**config.mk**
```make
export PLATFORM = asap7
export DESIGN_NAME = ex_issue_ctrl_flat
export DESIGN_NICKNAME = d
export VERILOG_FILES = /design/src/rtl/ex_issue_ctrl_if.sv /design/src/rtl/ex_issue_ctrl.sv /design/src/flat_wrapper.sv
export SDC_FILE = /design/constraint.sdc
export NUM_CORES = 1
export LEC_CHECK = 0
export ABC_AREA = 0
export BUFFER_PORTS_ARGS = -buffer_cell BUFx4_ASAP7_75t_R
export CAP_MARGIN = 40
export CORE_MARGIN = 2.5
export CORE_UTILIZATION = 50
export CORNER = BC
export CTS_CLUSTER_SIZE = 10
export DETAILED_ROUTE_END_ITERATION = 8
export GPL_TIMING_DRIVEN = 0
export PLACE_DENSITY_LB_ADDON = 0.1
export SETUP_SLACK_MARGIN = 50.0
export SLEW_MARGIN = 0
export SYNTH_ARGS = -nofsm -noshare
export SYNTH_HDL_FRONTEND = slang
export SYNTH_SLANG_ARGS = --single-unit
```
**constraint.sdc**
```tcl
# times in ps, capacitances in fF
create_clock -name clk -period 420 [get_ports clk]
set_input_delay 21 -clock clk [delete_from_list [all_inputs] [get_ports clk]]
set_output_delay 21 -clock clk [all_outputs]
set_load 0.5 [all_outputs]
```
**src/rtl/ex_issue_ctrl_if.sv**
```systemverilog
// ID/EX latch to execute-stage issue interface: decoded op in, stall/issue back, writeback tag and FU busy out.
interface ex_issue_ctrl_if #(
    parameter int ROB_ID_W = 5,
    parameter int DEST_W   = 6,
    parameter int NUM_FU   = 5
);
    logic                flush;
    logic                in_ins_nop;
    logic [2:0]          in_func_select;
    logic [3:0]          in_latency;
    logic [ROB_ID_W-1:0] in_ins_id;
    logic [DEST_W-1:0]   in_dest_addr;
    logic                stall;
    logic                issue;
    logic                wb_valid;
    logic [ROB_ID_W-1:0] wb_ins_id;
    logic [DEST_W-1:0]   wb_dest_addr;
    logic [NUM_FU-1:0]   fu_busy;

    modport master (
        output flush, in_ins_nop, in_func_select, in_latency, in_ins_id, in_dest_addr,
        input  stall, issue, wb_valid, wb_ins_id, wb_dest_addr, fu_busy
    );

    modport slave (
        input  flush, in_ins_nop, in_func_select, in_latency, in_ins_id, in_dest_addr,
        output stall, issue, wb_valid, wb_ins_id, wb_dest_addr, fu_busy
    );
endinterface

```
**src/rtl/ex_issue_ctrl.sv**
```systemverilog
// Execute-stage issue control: FU occupancy, single result-bus slot tracking, fixed-latency wb tags.
// Defining ISSUE_STATS_EN adds saturating stat_issued / stat_stall_cycles counters.
module ex_issue_ctrl #(
    parameter int ROB_ID_W = 5,
    parameter int DEST_W   = 6,
    parameter int NUM_FU   = 5,
    parameter int MAX_LAT  = 15,
    parameter logic [NUM_FU-1:0] PIPE_MASK = 5'b00011
) (
    input  logic           clk,
    input  logic           reset,
    ex_issue_ctrl_if.slave bus
`ifdef ISSUE_STATS_EN
    ,
    output logic [31:0]    stat_issued,
    output logic [31:0]    stat_stall_cycles
`endif
);
    typedef struct packed {
        logic                v;
        logic [ROB_ID_W-1:0] id;
        logic [DEST_W-1:0]   dest;
    } slot_t;

    slot_t      slot    [MAX_LAT];
    slot_t      slot_sh [MAX_LAT];
    logic [3:0] busy_cnt [NUM_FU];
    logic [NUM_FU-1:0] fu_busy;
    int   lat;
    int   fsel;
    logic sel_busy;
    logic conflict;
    logic stall;
    logic issue;

    always_comb begin
        lat = int'(bus.in_latency);
        if (lat == 0) lat = 1;
        if (lat > MAX_LAT) lat = MAX_LAT;
        fsel = int'(bus.in_func_select);
    end

    // Out-of-range func_select matches no FU, so it behaves as pipelined.
    always_comb begin
        sel_busy = 1'b0;
        fu_busy  = '0;
        for (int f = 0; f < NUM_FU; f++) begin
            fu_busy[f] = (busy_cnt[f] != 4'd0);
            if (fsel == f && busy_cnt[f] != 4'd0) sel_busy = 1'b1;
        end
        // slot[L] shifts down to L-1 at this edge; L==MAX_LAT never matches.
        conflict = 1'b0;
        for (int k = 0; k < MAX_LAT; k++) begin
            if (lat == k && slot[k].v) conflict = 1'b1;
        end
    end

    assign stall = !bus.in_ins_nop && (sel_busy || conflict);
    assign issue = !bus.in_ins_nop && !stall && !bus.flush && !reset;

    always_comb begin
        for (int k = 0; k < MAX_LAT - 1; k++) slot_sh[k] = slot[k + 1];
        slot_sh[MAX_LAT - 1] = '0;
    end

    always_ff @(posedge clk) begin
        if (reset || bus.flush) begin
            for (int k = 0; k < MAX_LAT; k++) slot[k] <= '0;
            for (int f = 0; f < NUM_FU; f++) busy_cnt[f] <= 4'd0;
        end else begin
            for (int k = 0; k < MAX_LAT; k++) begin
                if (issue && k == lat - 1)
                    slot[k] <= '{v: 1'b1, id: bus.in_ins_id, dest: bus.in_dest_addr};
                else
                    slot[k] <= slot_sh[k];
            end
            for (int f = 0; f < NUM_FU; f++) begin
                if (issue && fsel == f && !PIPE_MASK[f])
                    busy_cnt[f] <= 4'(lat - 1);
                else if (busy_cnt[f] != 4'd0)
                    busy_cnt[f] <= busy_cnt[f] - 4'd1;
            end
        end
    end

    assign bus.stall        = stall;
    assign bus.issue        = issue;
    assign bus.wb_valid     = slot[0].v;
    assign bus.wb_ins_id    = slot[0].id;
    assign bus.wb_dest_addr = slot[0].dest;
    assign bus.fu_busy      = fu_busy;

`ifdef ISSUE_STATS_EN
    // Counters survive flush; only reset clears them.
    always_ff @(posedge clk) begin
        if (reset) begin
            stat_issued       <= 32'd0;
            stat_stall_cycles <= 32'd0;
        end else begin
            if (issue && stat_issued != 32'hFFFF_FFFF)
                stat_issued <= stat_issued + 32'd1;
            if (stall && stat_stall_cycles != 32'hFFFF_FFFF)
                stat_stall_cycles <= stat_stall_cycles + 32'd1;
        end
    end
`endif
endmodule

```
**src/flat_wrapper.sv**
```systemverilog
// flat-port wrapper written by rule: the top's interface ports become plain ports
module ex_issue_ctrl_flat 
#(
    parameter int ROB_ID_W = 5,
    parameter int DEST_W   = 6,
    parameter int NUM_FU   = 5,
    parameter int MAX_LAT  = 15,
    parameter logic [NUM_FU-1:0] PIPE_MASK = 5'b00011
)
  (clk, reset, bus_flush, bus_in_ins_nop, bus_in_func_select, bus_in_latency, bus_in_ins_id, bus_in_dest_addr, bus_stall, bus_issue, bus_wb_valid, bus_wb_ins_id, bus_wb_dest_addr, bus_fu_busy);
  ex_issue_ctrl_if #(.ROB_ID_W(ROB_ID_W), .DEST_W(DEST_W), .NUM_FU(NUM_FU)) bus_i ();
  input  logic clk;
  input  logic reset;
  input wire logic [$bits(bus_i.flush)-1:0] bus_flush;
  input wire logic [$bits(bus_i.in_ins_nop)-1:0] bus_in_ins_nop;
  input wire logic [$bits(bus_i.in_func_select)-1:0] bus_in_func_select;
  input wire logic [$bits(bus_i.in_latency)-1:0] bus_in_latency;
  input wire logic [$bits(bus_i.in_ins_id)-1:0] bus_in_ins_id;
  input wire logic [$bits(bus_i.in_dest_addr)-1:0] bus_in_dest_addr;
  output wire logic [$bits(bus_i.stall)-1:0] bus_stall;
  output wire logic [$bits(bus_i.issue)-1:0] bus_issue;
  output wire logic [$bits(bus_i.wb_valid)-1:0] bus_wb_valid;
  output wire logic [$bits(bus_i.wb_ins_id)-1:0] bus_wb_ins_id;
  output wire logic [$bits(bus_i.wb_dest_addr)-1:0] bus_wb_dest_addr;
  output wire logic [$bits(bus_i.fu_busy)-1:0] bus_fu_busy;
  assign bus_i.flush = bus_flush;
  assign bus_i.in_ins_nop = bus_in_ins_nop;
  assign bus_i.in_func_select = bus_in_func_select;
  assign bus_i.in_latency = bus_in_latency;
  assign bus_i.in_ins_id = bus_in_ins_id;
  assign bus_i.in_dest_addr = bus_in_dest_addr;
  assign bus_stall = bus_i.stall;
  assign bus_issue = bus_i.issue;
  assign bus_wb_valid = bus_i.wb_valid;
  assign bus_wb_ins_id = bus_i.wb_ins_id;
  assign bus_wb_dest_addr = bus_i.wb_dest_addr;
  assign bus_fu_busy = bus_i.fu_busy;
  ex_issue_ctrl #(.ROB_ID_W(ROB_ID_W), .DEST_W(DEST_W), .NUM_FU(NUM_FU), .MAX_LAT(MAX_LAT), .PIPE_MASK(PIPE_MASK)) u_core (.clk(clk), .reset(reset), .bus(bus_i));
endmodule
```
==> results.sh, run 1 <==
export IMPL_crit_required_ps=399
export IMPL_yosysWarnings=2
export IMPL_clk_path_buf_depth=2
export IMPL_rows=58
export IMPL_wl_um=2785
export IMPL_clock_fmax_mhz=3085
export IMPL_clock_sinks=200
export IMPL_grt_use_total_pct=7.656
export IMPL_numCtsBuffers=17
export IMPL_synth_cells=945
export IMPL_detail_route_first_pass_iterations=4
export IMPL_overflow=0
export IMPL_clk_latency_ps=66
export IMPL_synth_seq_cells=200
export IMPL_cts_root_buffer="BUFx4"
export IMPL_finalCritPeriodShare_pct=77.17
export IMPL_area_growth_pct=13.10
export IMPL_place_ws_ps=146.1
export IMPL_ant_nets=0
export IMPL_crit_path_cell_trace="AND3x2 > AND3x1 > OR4x1 > AND4x2 > AND3x1 > BUFx2 > BUFx4"
export IMPL_p_per_area_nw_per_um2=11580
export IMPL_cap_violations=0
export IMPL_viasPerCell=7.127
export IMPL_vias=8289
export IMPL_worstSetupStartpoint="u_core.busy_cnt[0][0]"
export IMPL_io_pins=41
export IMPL_avgSynthCellArea_um2=0.1352
export IMPL_die_x_um=20.98
export IMPL_rsz0062_at_grt="false"
export IMPL_reg2reg_depth=9
export IMPL_yosysUniqueCellTypes=40
export IMPL_antenna_cells=0
export IMPL_cts_resized_gates=0
export IMPL_worstMarginPinSlew_ps=54.41
export IMPL_clkTransAtPathRegs_ps=15
export IMPL_status="finished clean"
export IMPL_start_util_pct=51.21
export IMPL_regToRegStartpoint="u_core.busy_cnt[0][0]"
export IMPL_multi_input_area_um2=59.54
export IMPL_ys_seq_area_share_pct=45.65
export IMPL_critical_path_max_fanout=10
export IMPL_synth_fp_nets=967
export IMPL_holdPathStages=4
export IMPL_cpMostUsedCell="AND3x1"
export IMPL_nFillCells=1296
export IMPL_path_class="register to output pin"
export IMPL_cp_arrival_ps=303
export IMPL_io_buffers=39
export IMPL_hpwl_um=2087
export IMPL_hold_class="input pin to register"
export IMPL_cts_tree="done"
export IMPL_min_period_ps=324.1
export IMPL_final_core_util_pct=57.92
export IMPL_finalNetCount=1056
export IMPL_fp_coreArea_um2=249.5
export IMPL_layout_setup_ws_ps=95.88
export IMPL_first_global_vias=7471
export IMPL_cts_setup_buffers=0
export IMPL_relSlewSlack_pct=83.00
export IMPL_r2r_end="u_core.slot[0][30]"
export IMPL_grt_pass1_wl_um=4172
export IMPL_drive_above_1_share_pct=39.73
export IMPL_post_drt_wl_per_cell_um=2.395
export IMPL_min_from="bus_in_dest_addr[0]"
export IMPL_cts_max_level=4
export IMPL_dieHeight_um=20.98
export IMPL_p_leak_nw=95.75
export IMPL_async_reset_ff_share_pct=0
export IMPL_place_gp_congestion=0.5582
export IMPL_final_setup_skew_ps=5.993
export IMPL_fin_tns_setup_ps=0
export IMPL_report_final_slew_viol_count=0
export IMPL_synth_cell_area_um2=127.8
export IMPL_route_detailed_drc=0
export IMPL_cpMaxStageDelayCell="DFFHQNx1"
export IMPL_vdd_drop_max_v=0.003851
export IMPL_setup_viol=0
export IMPL_startpoint_type="register"
export IMPL_grt_max_degree=19
export IMPL_hold_end="u_core.slot[1][0]"
export IMPL_die_area_um2=440.3
export IMPL_hold_viol=0
export IMPL_synth_flop_cell="DFFHQNx1"
export IMPL_r2r_slack_ps=143
export IMPL_cp_end_kind="output pin"
export IMPL_drt_initial_drc_count=173
export IMPL_regArea_um2=58.32
export IMPL_slowest_delay_ps=51
[synthesized netlist by cell type, drive strengths merged, types with 5 or more instances]
library cell | instances | area (um2)
OR4 | 5 | 0.5249
NOR2 | 139 | 12.22
AOI21 | 12 | 1.400
OA21 | 83 | 8.471
OR2 | 8 | 0.6998
NAND2 | 15 | 1.312
NOR3 | 11 | 1.764
AND5 | 11 | 2.333
OR3 | 14 | 1.225
OAI21 | 8 | 0.9331
AO32 | 5 | 0.5832
AND2 | 84 | 7.873
OA211 | 16 | 1.866
AND3 | 40 | 3.514
INV | 56 | 2.522
AND4 | 46 | 4.739
AO21 | 90 | 7.990
BUF | 89 | 7.363
DFFHQN | 200 | 58.32
[stage by stage]
stage / total power, mW / std cells / instance area (um2) / hold slack, ps
6_report: 1.674 / 1163 / 144.5 / 2.397
4_1_cts: 1.679 / 1161 / 144.3 / 0.06267
3_3_place_gp: 1.039 / 1100 / 135.1 / 35.92
2_1_floorplan: 0.9760 / 945 / 127.8 / 24.95
5_1_grt: 1.710 / 1163 / 144.5 / 0.1639
3_5_place_dp: 1.040 / 1100 / 135.1 / 36.44
[sequential cells by signal, summed over array words and instances, names as in the netlist]
name / flops
u_core.busy_cnt: 20
u_core.slot: 180
[kinds of logic after synthesis]
| family | after synthesis | synth area share (%) |
|---|---|---|
| AND/OR/NAND/NOR | 373 | 28.34 |
| XOR/XNOR | 4 | 0.5022 |
| AO/OA/AOI/OAI | 223 | 17.77 |
| buffers and inverters | 145 | 7.738 |
| flip-flops | 200 | 45.65 |
[worst max-delay path, delay by kind of cell, from the launching register on]
| family | cells | cell delay [ps] |
|---|---|---|
| buffers and inverters | 2 | 52 |
| DFF | 1 | 51 |
| and+or+nand+nor | 5 | 130 |
[final cells by class]
cell class / instances / share of cell area, %
Timing Repair Buffer: 70 / 4.319
Inverter: 56 / 1.746
Buffer: 89 / 5.096
Multi-Input combinational cell: 600 / 41.21
Clock buffer: 23 / 3.471
Sequential cell: 200 / 40.36
Tap cell: 116 / 2.341
Clock inverter: 9 / 1.453
[how the worst max path moves through the flow]
stage,endpoint,slack [ps],cells after the start
6_report,bus_issue,96,7
5_1_grt,bus_issue,88,7
4_1_cts,bus_issue,99,7
3_5_place_dp,u_core.slot[1][78],146,9
3_3_place_gp,u_core.slot[1][77],145,9
2_1_floorplan,u_core.slot[1][81],163,9
[cells in the final DEF, fill, tap and decap left out, types with 4 or more instances in the layout]
| cell | count |
|---|---|
| BUFx3 | 12 |
| BUFx2 | 101 |
| AO21x1 | 82 |
| OA21x2 | 83 |
| BUFx10 | 16 |
| AO32x1 | 5 |
| BUFx6f | 7 |
| AND2x4 | 9 |
| AND5x1 | 5 |
| OA211x2 | 16 |
| AO21x2 | 8 |
| AOI21x1 | 12 |
| INVx1 | 53 |
| OR2x2 | 8 |
| AND5x2 | 6 |
| OR3x1 | 14 |
| NOR2x1 | 138 |
| OR4x1 | 4 |
| BUFx4 | 40 |
| OAI21x1 | 8 |
| NOR3x1 | 11 |
| NAND2x1 | 15 |
| AND3x1 | 39 |
| DFFHQNx1 | 200 |
| INVx3 | 4 |
| AND2x2 | 75 |
| AND4x1 | 43 |
[metal layers]
metal / routed length, um / track usage, %
M4: 195 / 1.944
M3: 1400 / 16.27
M6: 0 / 0
M7: 0 / 0
M5: 67 / 1.866
M2: 1122 / 16.90
[what timing repair did]
action / 4_1_cts / 5_1_grt
hold buffers: 29 / 2
setup endpoints to repair: 0 / 0
endpoints found under the hold margin: 61 / 3
[power breakdown]
part	switching (mW)	internal (mW)
clock network	0.294	0.359
logic	0.127	0.119
registers	0.0223	0.753
total	0.443	1.23
Note: power is estimated with default switching activity, not from simulation.
==> inputs of run 2 (changes only) <==
--- a/config.mk
+++ b/config.mk
@@ -5,7 +5,7 @@
 export SDC_FILE = /design/constraint.sdc
 export NUM_CORES = 1
 export LEC_CHECK = 0
-export ABC_AREA = 0
+export ABC_AREA = 1
 export BUFFER_PORTS_ARGS = -buffer_cell BUFx4_ASAP7_75t_R
 export CAP_MARGIN = 40
 export CORE_MARGIN = 2.5
==> constraint.sdc (replaced) <==
# times in ps, capacitances in fF
create_clock -name clk -period 280 [get_ports clk]
set_input_delay 14 -clock clk [delete_from_list [all_inputs] [get_ports clk]]
set_output_delay 14 -clock clk [all_outputs]
set_load 0.5 [all_outputs]
==> results.sh, run 2 <==
export IMPL_hold_viol=0
export IMPL_route_detailed_drc=0
export IMPL_finalNetCount=966
export IMPL_post_drt_wl_per_cell_um=2.469
export IMPL_cp_end_kind="register"
export IMPL_r2r_end="u_core.slot[0][51]"
export IMPL_die_area_um2=405.5
export IMPL_cpMaxStageDelayCell="DFFHQNx1"
export IMPL_synth_flop_cell="DFFHQNx1"
export IMPL_wirelength_m2_um=996
export IMPL_yosysUniqueCellTypes=39
export IMPL_viasPerCell=7.056
export IMPL_report_final_slew_viol_count=0
export IMPL_place_ws_ps=-15.48
export IMPL_grt_pass1_wl_um=3894
export IMPL_clkTransAtPathRegs_ps=15
export IMPL_vias=7529
export IMPL_grt_max_degree=21
export IMPL_synth_top_area_share_pct=50.90
export IMPL_grt_use_total_pct=7.645
export IMPL_start_util_pct=51.22
export IMPL_busiest_layer="M2"
export IMPL_slowest_delay_ps=40
export IMPL_fp_coreArea_um2=223.7
export IMPL_status="finished clean"
export IMPL_crit_path_cell_trace="NAND2x1 > NOR3x1 > OAI21x1 > NOR3x1 > NAND3x2 > NOR3x2 > BUFx12f > BUFx12f > AO21x2 > BUFx6f > NOR2x1 > AO21x1"
export IMPL_worstSetupStartpoint="u_core.busy_cnt[2][1]"
export IMPL_ys_seq_area_share_pct=50.90
export IMPL_hold_class="input pin to register"
export IMPL_io_buffers=37
export IMPL_r2r_slack_ps=20
export IMPL_cts_tree="done"
export IMPL_final_cell_mix="197 x DFFHQNx1, 79 x INVx1, 63 x BUFx2, 63 x NOR2x1, 58 x AOI22x1"
export IMPL_io_pins=41
export IMPL_drt_initial_drc_count=170
export IMPL_path_class="register to register"
export IMPL_startpoint_type="register"
export IMPL_crit_required_ps=335
export IMPL_synthMostInstantiatedCell="DFFHQNx1"
export IMPL_final_common_cell="DFFHQNx1"
export IMPL_place_gp_congestion=0.5741
export IMPL_async_reset_ff_share_pct=0
export IMPL_yosysWarnings=2
export IMPL_final_setup_skew_ps=4.823
export IMPL_clk_latency_ps=64
export IMPL_dr_wl_m3_um=1342
export IMPL_cap_violations=0
export IMPL_avgSynthCellArea_um2=0.1494
export IMPL_worstMarginPinSlew_ps=87.79
export IMPL_p_leak_nw=96.74
export IMPL_m3_usage_pct=16.31
export IMPL_yosys_area_top_type="DFFHQNx1"
export IMPL_antenna_cells=0
export IMPL_wl_um=2634
export IMPL_synth_seq_cells=200
export IMPL_rows=55
export IMPL_cp_arrival_ps=314
export IMPL_layout_setup_ws_ps=20.50
export IMPL_critical_path_max_fanout=5
export IMPL_min_period_ps=259.5
export IMPL_first_global_vias=6935
export IMPL_die_x_um=20.14
export IMPL_critPathCapture="u_core.slot[0][51]"
export IMPL_ant_nets=0
export IMPL_hpwl_um=1779
export IMPL_yosys_top_cells_area="DFFHQNx1 51%, AOI22x1 7.4%, NOR2x1 6.5%, AO21x1 4.3%, AOI21x1 3.4%"
export IMPL_clk_path_buf_depth=2
export IMPL_grt_use_m4_pct=2.059
export IMPL_synth_commonest_cells="200 x DFFHQNx1, 85 x NOR2x1, 81 x INVx1"
export IMPL_fin_tns_setup_ps=0
export IMPL_dieHeight_um=20.14
export IMPL_numCtsBuffers=17
export IMPL_largest_registers="u_core.slot (180), u_core.busy_cnt (20)"
export IMPL_route_m4_wl_um=250
export IMPL_clock_sinks=200
export IMPL_largest_register_ffs=180
export IMPL_reg2reg_depth=12
export IMPL_cts_root_buffer="BUFx4"
export IMPL_synth_fp_nets=789
export IMPL_detail_route_first_pass_iterations=4
export IMPL_setup_viol=0
export IMPL_regToRegStartpoint="u_core.busy_cnt[2][1]"
export IMPL_relSlewSlack_pct=72.57
export IMPL_finalCritPeriodShare_pct=92.68
export IMPL_synth_cell_area_um2=114.6
export IMPL_multi_input_area_um2=50.69
export IMPL_top_register="u_core.slot"
export IMPL_clock_fmax_mhz=3854
export IMPL_synth_cells=767
export IMPL_overflow=0
export IMPL_p_per_area_nw_per_um2=17020
export IMPL_rsz0062_at_grt="true"
export IMPL_nFillCells=1058
export IMPL_drive_above_1_share_pct=42.22
export IMPL_vdd_drop_max_v=0.006425
export IMPL_cts_max_level=4
export IMPL_regArea_um2=58.36
export IMPL_area_growth_pct=26.38
export IMPL_m2_usage_pct=16.84
run 2: cell types whose count changed after synthesis, moves of 15 or more:
cell	change
AO21x1	-26
AND3x1	-32
INVx1	+28
AND2x2	-39
OA211x2	-15
AOI22x1	+57
NOR2x1	-53
BUFx2	-43
AND4x1	-41
AOI21x1	+21
OA21x2	-53
run 2: worst min path at each step:
stage,cells past startpoint,endpoint,slack (ps),from
floorplan,1,u_core.slot[1][72],16,bus_in_dest_addr[0]
global route,5,u_core.busy_cnt[3][3],0.09,bus_in_latency[3]
finish,5,u_core.busy_cnt[3][3],2,bus_in_latency[3]
CTS,5,u_core.busy_cnt[3][3],0.2,bus_in_latency[3]
global placement,1,u_core.slot[1][50],33,u_core.slot[1][62]
detailed placement,1,u_core.slot[1][57],33,u_core.slot[1][69]
run 2: area by class of cell:
cell class,instances,area share [%]
Clock inverter,13,2.255
Inverter,89,2.859
Clock buffer,19,2.789
Tap cell,110,2.215
Timing Repair Buffer,158,11.09
Buffer,43,3.484
Sequential cell,200,40.30
Multi-Input combinational cell,435,35.01
run 2: logic make-up after synthesis:
family | count (synthesis) | synth area share [%]
buffers and inverters | 132 | 7.049
AND/OR/NAND/NOR | 198 | 17.25
AO/OA/AOI/OAI | 231 | 23.96
XOR/XNOR | 6 | 0.8398
flip-flops | 200 | 50.90
run 2: through the flow:
step / utilization [%] / power, mW / std cells / hold slack, ps / cell area [um2]
2_1_floorplan: - / 1.431 / 767 / 16.15 / 115.3
3_3_place_gp: 54.67 / 1.495 / 914 / 32.75 / 122.3
3_5_place_dp: 54.67 / 1.496 / 914 / 33.10 / 122.3
4_1_cts: 63.21 / 2.460 / 1055 / 0.2094 / 141.4
5_1_grt: 64.72 / 2.514 / 1067 / 0.08665 / 144.8
6_report: 64.72 / 2.465 / 1067 / 2.246 / 144.8
run 2: where the power goes:
part	leakage [nW]	switching, mW	total (mW)	internal, mW
combinational	58.5	0.193	0.380	0.187
sequential	32.9	0.0232	1.15	1.13
clock	5.35	0.473	0.932	0.458
run 2: routing by layer:
metal | vias to the layer above | part of all wire [%]
M7 | - | 0
M6 | 0 | 0
M4 | 42 | 9.5
M2 | 4172 | 38
M5 | 0 | 1.6
M3 | 417 | 51
M1 | 2898 | -
run 2: timing repair:
item                                    4_1_cts  5_1_grt
resized for setup                            77       49
setup buffers                                54        9
gates cloned                                 12        3
hold buffers                                 43        0
endpoints found under the hold margin       115        0
pin swaps                                    38       16
endpoints found under the setup margin      191      191
run 2: worst max-delay path, delay by kind of cell (launching register included):
family	cells	cell delay, ps
buffers and inverters	3	53
DFF	1	40
AOI/OAI and AO/OA	3	51
and+or+nand+nor	6	98
==> inputs of run 3 (changes only) <==
--- a/config.mk
+++ b/config.mk
@@ -14,6 +14,7 @@
 export CTS_CLUSTER_SIZE = 10
 export DETAILED_ROUTE_END_ITERATION = 8
 export GPL_TIMING_DRIVEN = 0
+export HOLD_SLACK_MARGIN = 8.0
 export PLACE_DENSITY_LB_ADDON = 0.1
 export SETUP_SLACK_MARGIN = 50.0
 export SLEW_MARGIN = 0
==> results.sh, run 3 (synthesis results as in run 2) <==
export IMPL_largest_register_ffs=180
export IMPL_clock_sinks=200
export IMPL_slowest_delay_ps=40
export IMPL_overflow=0
export IMPL_crit_path_cell_trace="NAND2x1 > NOR3x1 > OAI21x1 > NOR3x1 > NAND3x2 > NOR3x2 > BUFx12f > BUFx12f > AO21x2 > BUFx6f > NOR2x1 > AO21x1"
export IMPL_largest_registers="u_core.slot (180), u_core.busy_cnt (20)"
export IMPL_relSlewSlack_pct=72.95
export IMPL_post_drt_wl_per_cell_um=2.447
export IMPL_ant_nets=0
export IMPL_fin_tns_setup_ps=0
export IMPL_drt_initial_drc_count=175
export IMPL_cts_tree="done"
export IMPL_rsz0062_at_grt="true"
export IMPL_die_x_um=20.14
export IMPL_cpMaxStageDelayCell="DFFHQNx1"
export IMPL_finalNetCount=978
export IMPL_grt_pass1_wl_um=3908
export IMPL_critical_path_max_fanout=5
export IMPL_place_gp_congestion=0.5741
export IMPL_wirelength_m2_um=989
export IMPL_cts_root_buffer="BUFx4"
export IMPL_hpwl_um=1779
export IMPL_clock_fmax_mhz=3864
export IMPL_wl_um=2640
export IMPL_cp_arrival_ps=313
export IMPL_p_per_area_nw_per_um2=16950
export IMPL_hold_class="input pin to register"
export IMPL_cts_max_level=4
export IMPL_nFillCells=1055
export IMPL_vdd_drop_max_v=0.006436
export IMPL_vias=7617
export IMPL_grt_max_degree=21
export IMPL_worstMarginPinSlew_ps=86.55
export IMPL_die_area_um2=405.5
export IMPL_final_area_um2=145.7
export IMPL_clkTransAtPathRegs_ps=15
export IMPL_start_util_pct=51.22
export IMPL_io_buffers=37
export IMPL_clk_latency_ps=64
export IMPL_io_pins=41
export IMPL_dr_wl_m3_um=1346
export IMPL_regToRegStartpoint="u_core.busy_cnt[2][1]"
export IMPL_fp_coreArea_um2=223.7
export IMPL_hold_viol=0
export IMPL_worstSetupStartpoint="u_core.busy_cnt[2][1]"
export IMPL_viasPerCell=7.059
export IMPL_rows=55
export IMPL_finalCritPeriodShare_pct=92.42
export IMPL_numCtsBuffers=17
export IMPL_cap_violations=0
export IMPL_first_global_vias=7021
export IMPL_route_m4_wl_um=257
export IMPL_min_period_ps=258.8
export IMPL_final_setup_skew_ps=4.983
export IMPL_report_final_slew_viol_count=0
export IMPL_drive_above_1_share_pct=42.93
export IMPL_startpoint_type="register"
export IMPL_path_class="register to register"
export IMPL_route_detailed_drc=0
export IMPL_min_from="bus_in_dest_addr[0]"
export IMPL_area_growth_pct=27.14
export IMPL_grt_use_total_pct=7.665
export IMPL_status="finished clean"
export IMPL_antenna_cells=0
export IMPL_top_register="u_core.slot"
export IMPL_final_cell_mix="197 x DFFHQNx1, 79 x INVx1, 75 x BUFx2"
export IMPL_setup_viol=0
export IMPL_clk_path_buf_depth=2
export IMPL_crit_required_ps=335
export IMPL_cp_end_kind="register"
export IMPL_final_common_cell="DFFHQNx1"
export IMPL_placed_cell_area_um2=122.3
export IMPL_dieHeight_um=20.14
export IMPL_highest_layer="M5"
export IMPL_p_leak_nw=97.26
export IMPL_detail_route_first_pass_iterations=4
run 3: power by group:
| group | internal (mW) | switching (mW) |
|---|---|---|
| registers | 1.13 | 0.0231 |
| clock network | 0.458 | 0.474 |
| logic | 0.190 | 0.194 |
run 3: cell type report:
cell class | count | area [um2] | area share (%)
sequential | 200 | 58.36 | 40.06
inverter | 89 | 4.141 | 2.842
tap | 110 | 3.208 | 2.202
clock buffer | 19 | 4.039 | 2.772
timing repair buffer | 170 | 16.93 | 11.62
clock inverter | 13 | 3.266 | 2.242
buffer | 43 | 5.045 | 3.463
multi-input combinational | 435 | 50.69 | 34.80
run 3: final timing paths:
check,to,slack (ps),cells past startpoint
min reg2reg,u_core.slot[0][14],30,1
min,u_core.slot[0][0],12,5
max,u_core.slot[0][51],21,12
max reg2reg,u_core.slot[0][51],21,12
run 3: worst max-delay path: cells and delay by family (launching register included):
family                 cells  cell delay, ps
buffers and inverters      3              53
AO/OA/AOI/OAI              3              51
flip-flops                 1              40
AND/OR/NAND/NOR            6              98
run 3: stage by stage:
step | cells | setup WS (ps) | total power, mW | util [%] | hold WS (ps)
finish | 1079 | 21.21 | 2.469 | 65.12 | 11.75
global route | 1079 | 11.65 | 2.518 | 65.12 | 8.504
CTS | 1067 | 22.10 | 2.463 | 63.60 | 8.088
detailed placement | 914 | -15.48 | 1.496 | 54.67 | 33.10
global placement | 914 | -17.12 | 1.495 | 54.67 | 32.75
floorplan | 767 | 19.89 | 1.431 | - | 16.15
run 3: what timing repair did:
action / 4_1_cts / 5_1_grt
pin swaps: 38 / 16
hold buffers: 55 / 0
endpoints found under the setup margin: 191 / 191
hold endpoints to repair: 137 / 0
setup buffers: 54 / 9
gates cloned: 12 / 3
gates resized for setup: 77 / 49
run 3: layer usage:
layer / vias up / global-route usage [%]
M4: 46 / 2.097
M6: 0 / 0
M5: 0 / 1.742
M2: 4209 / 16.84
M3: 440 / 16.30
M1: 2922 / -
M7: - / 0
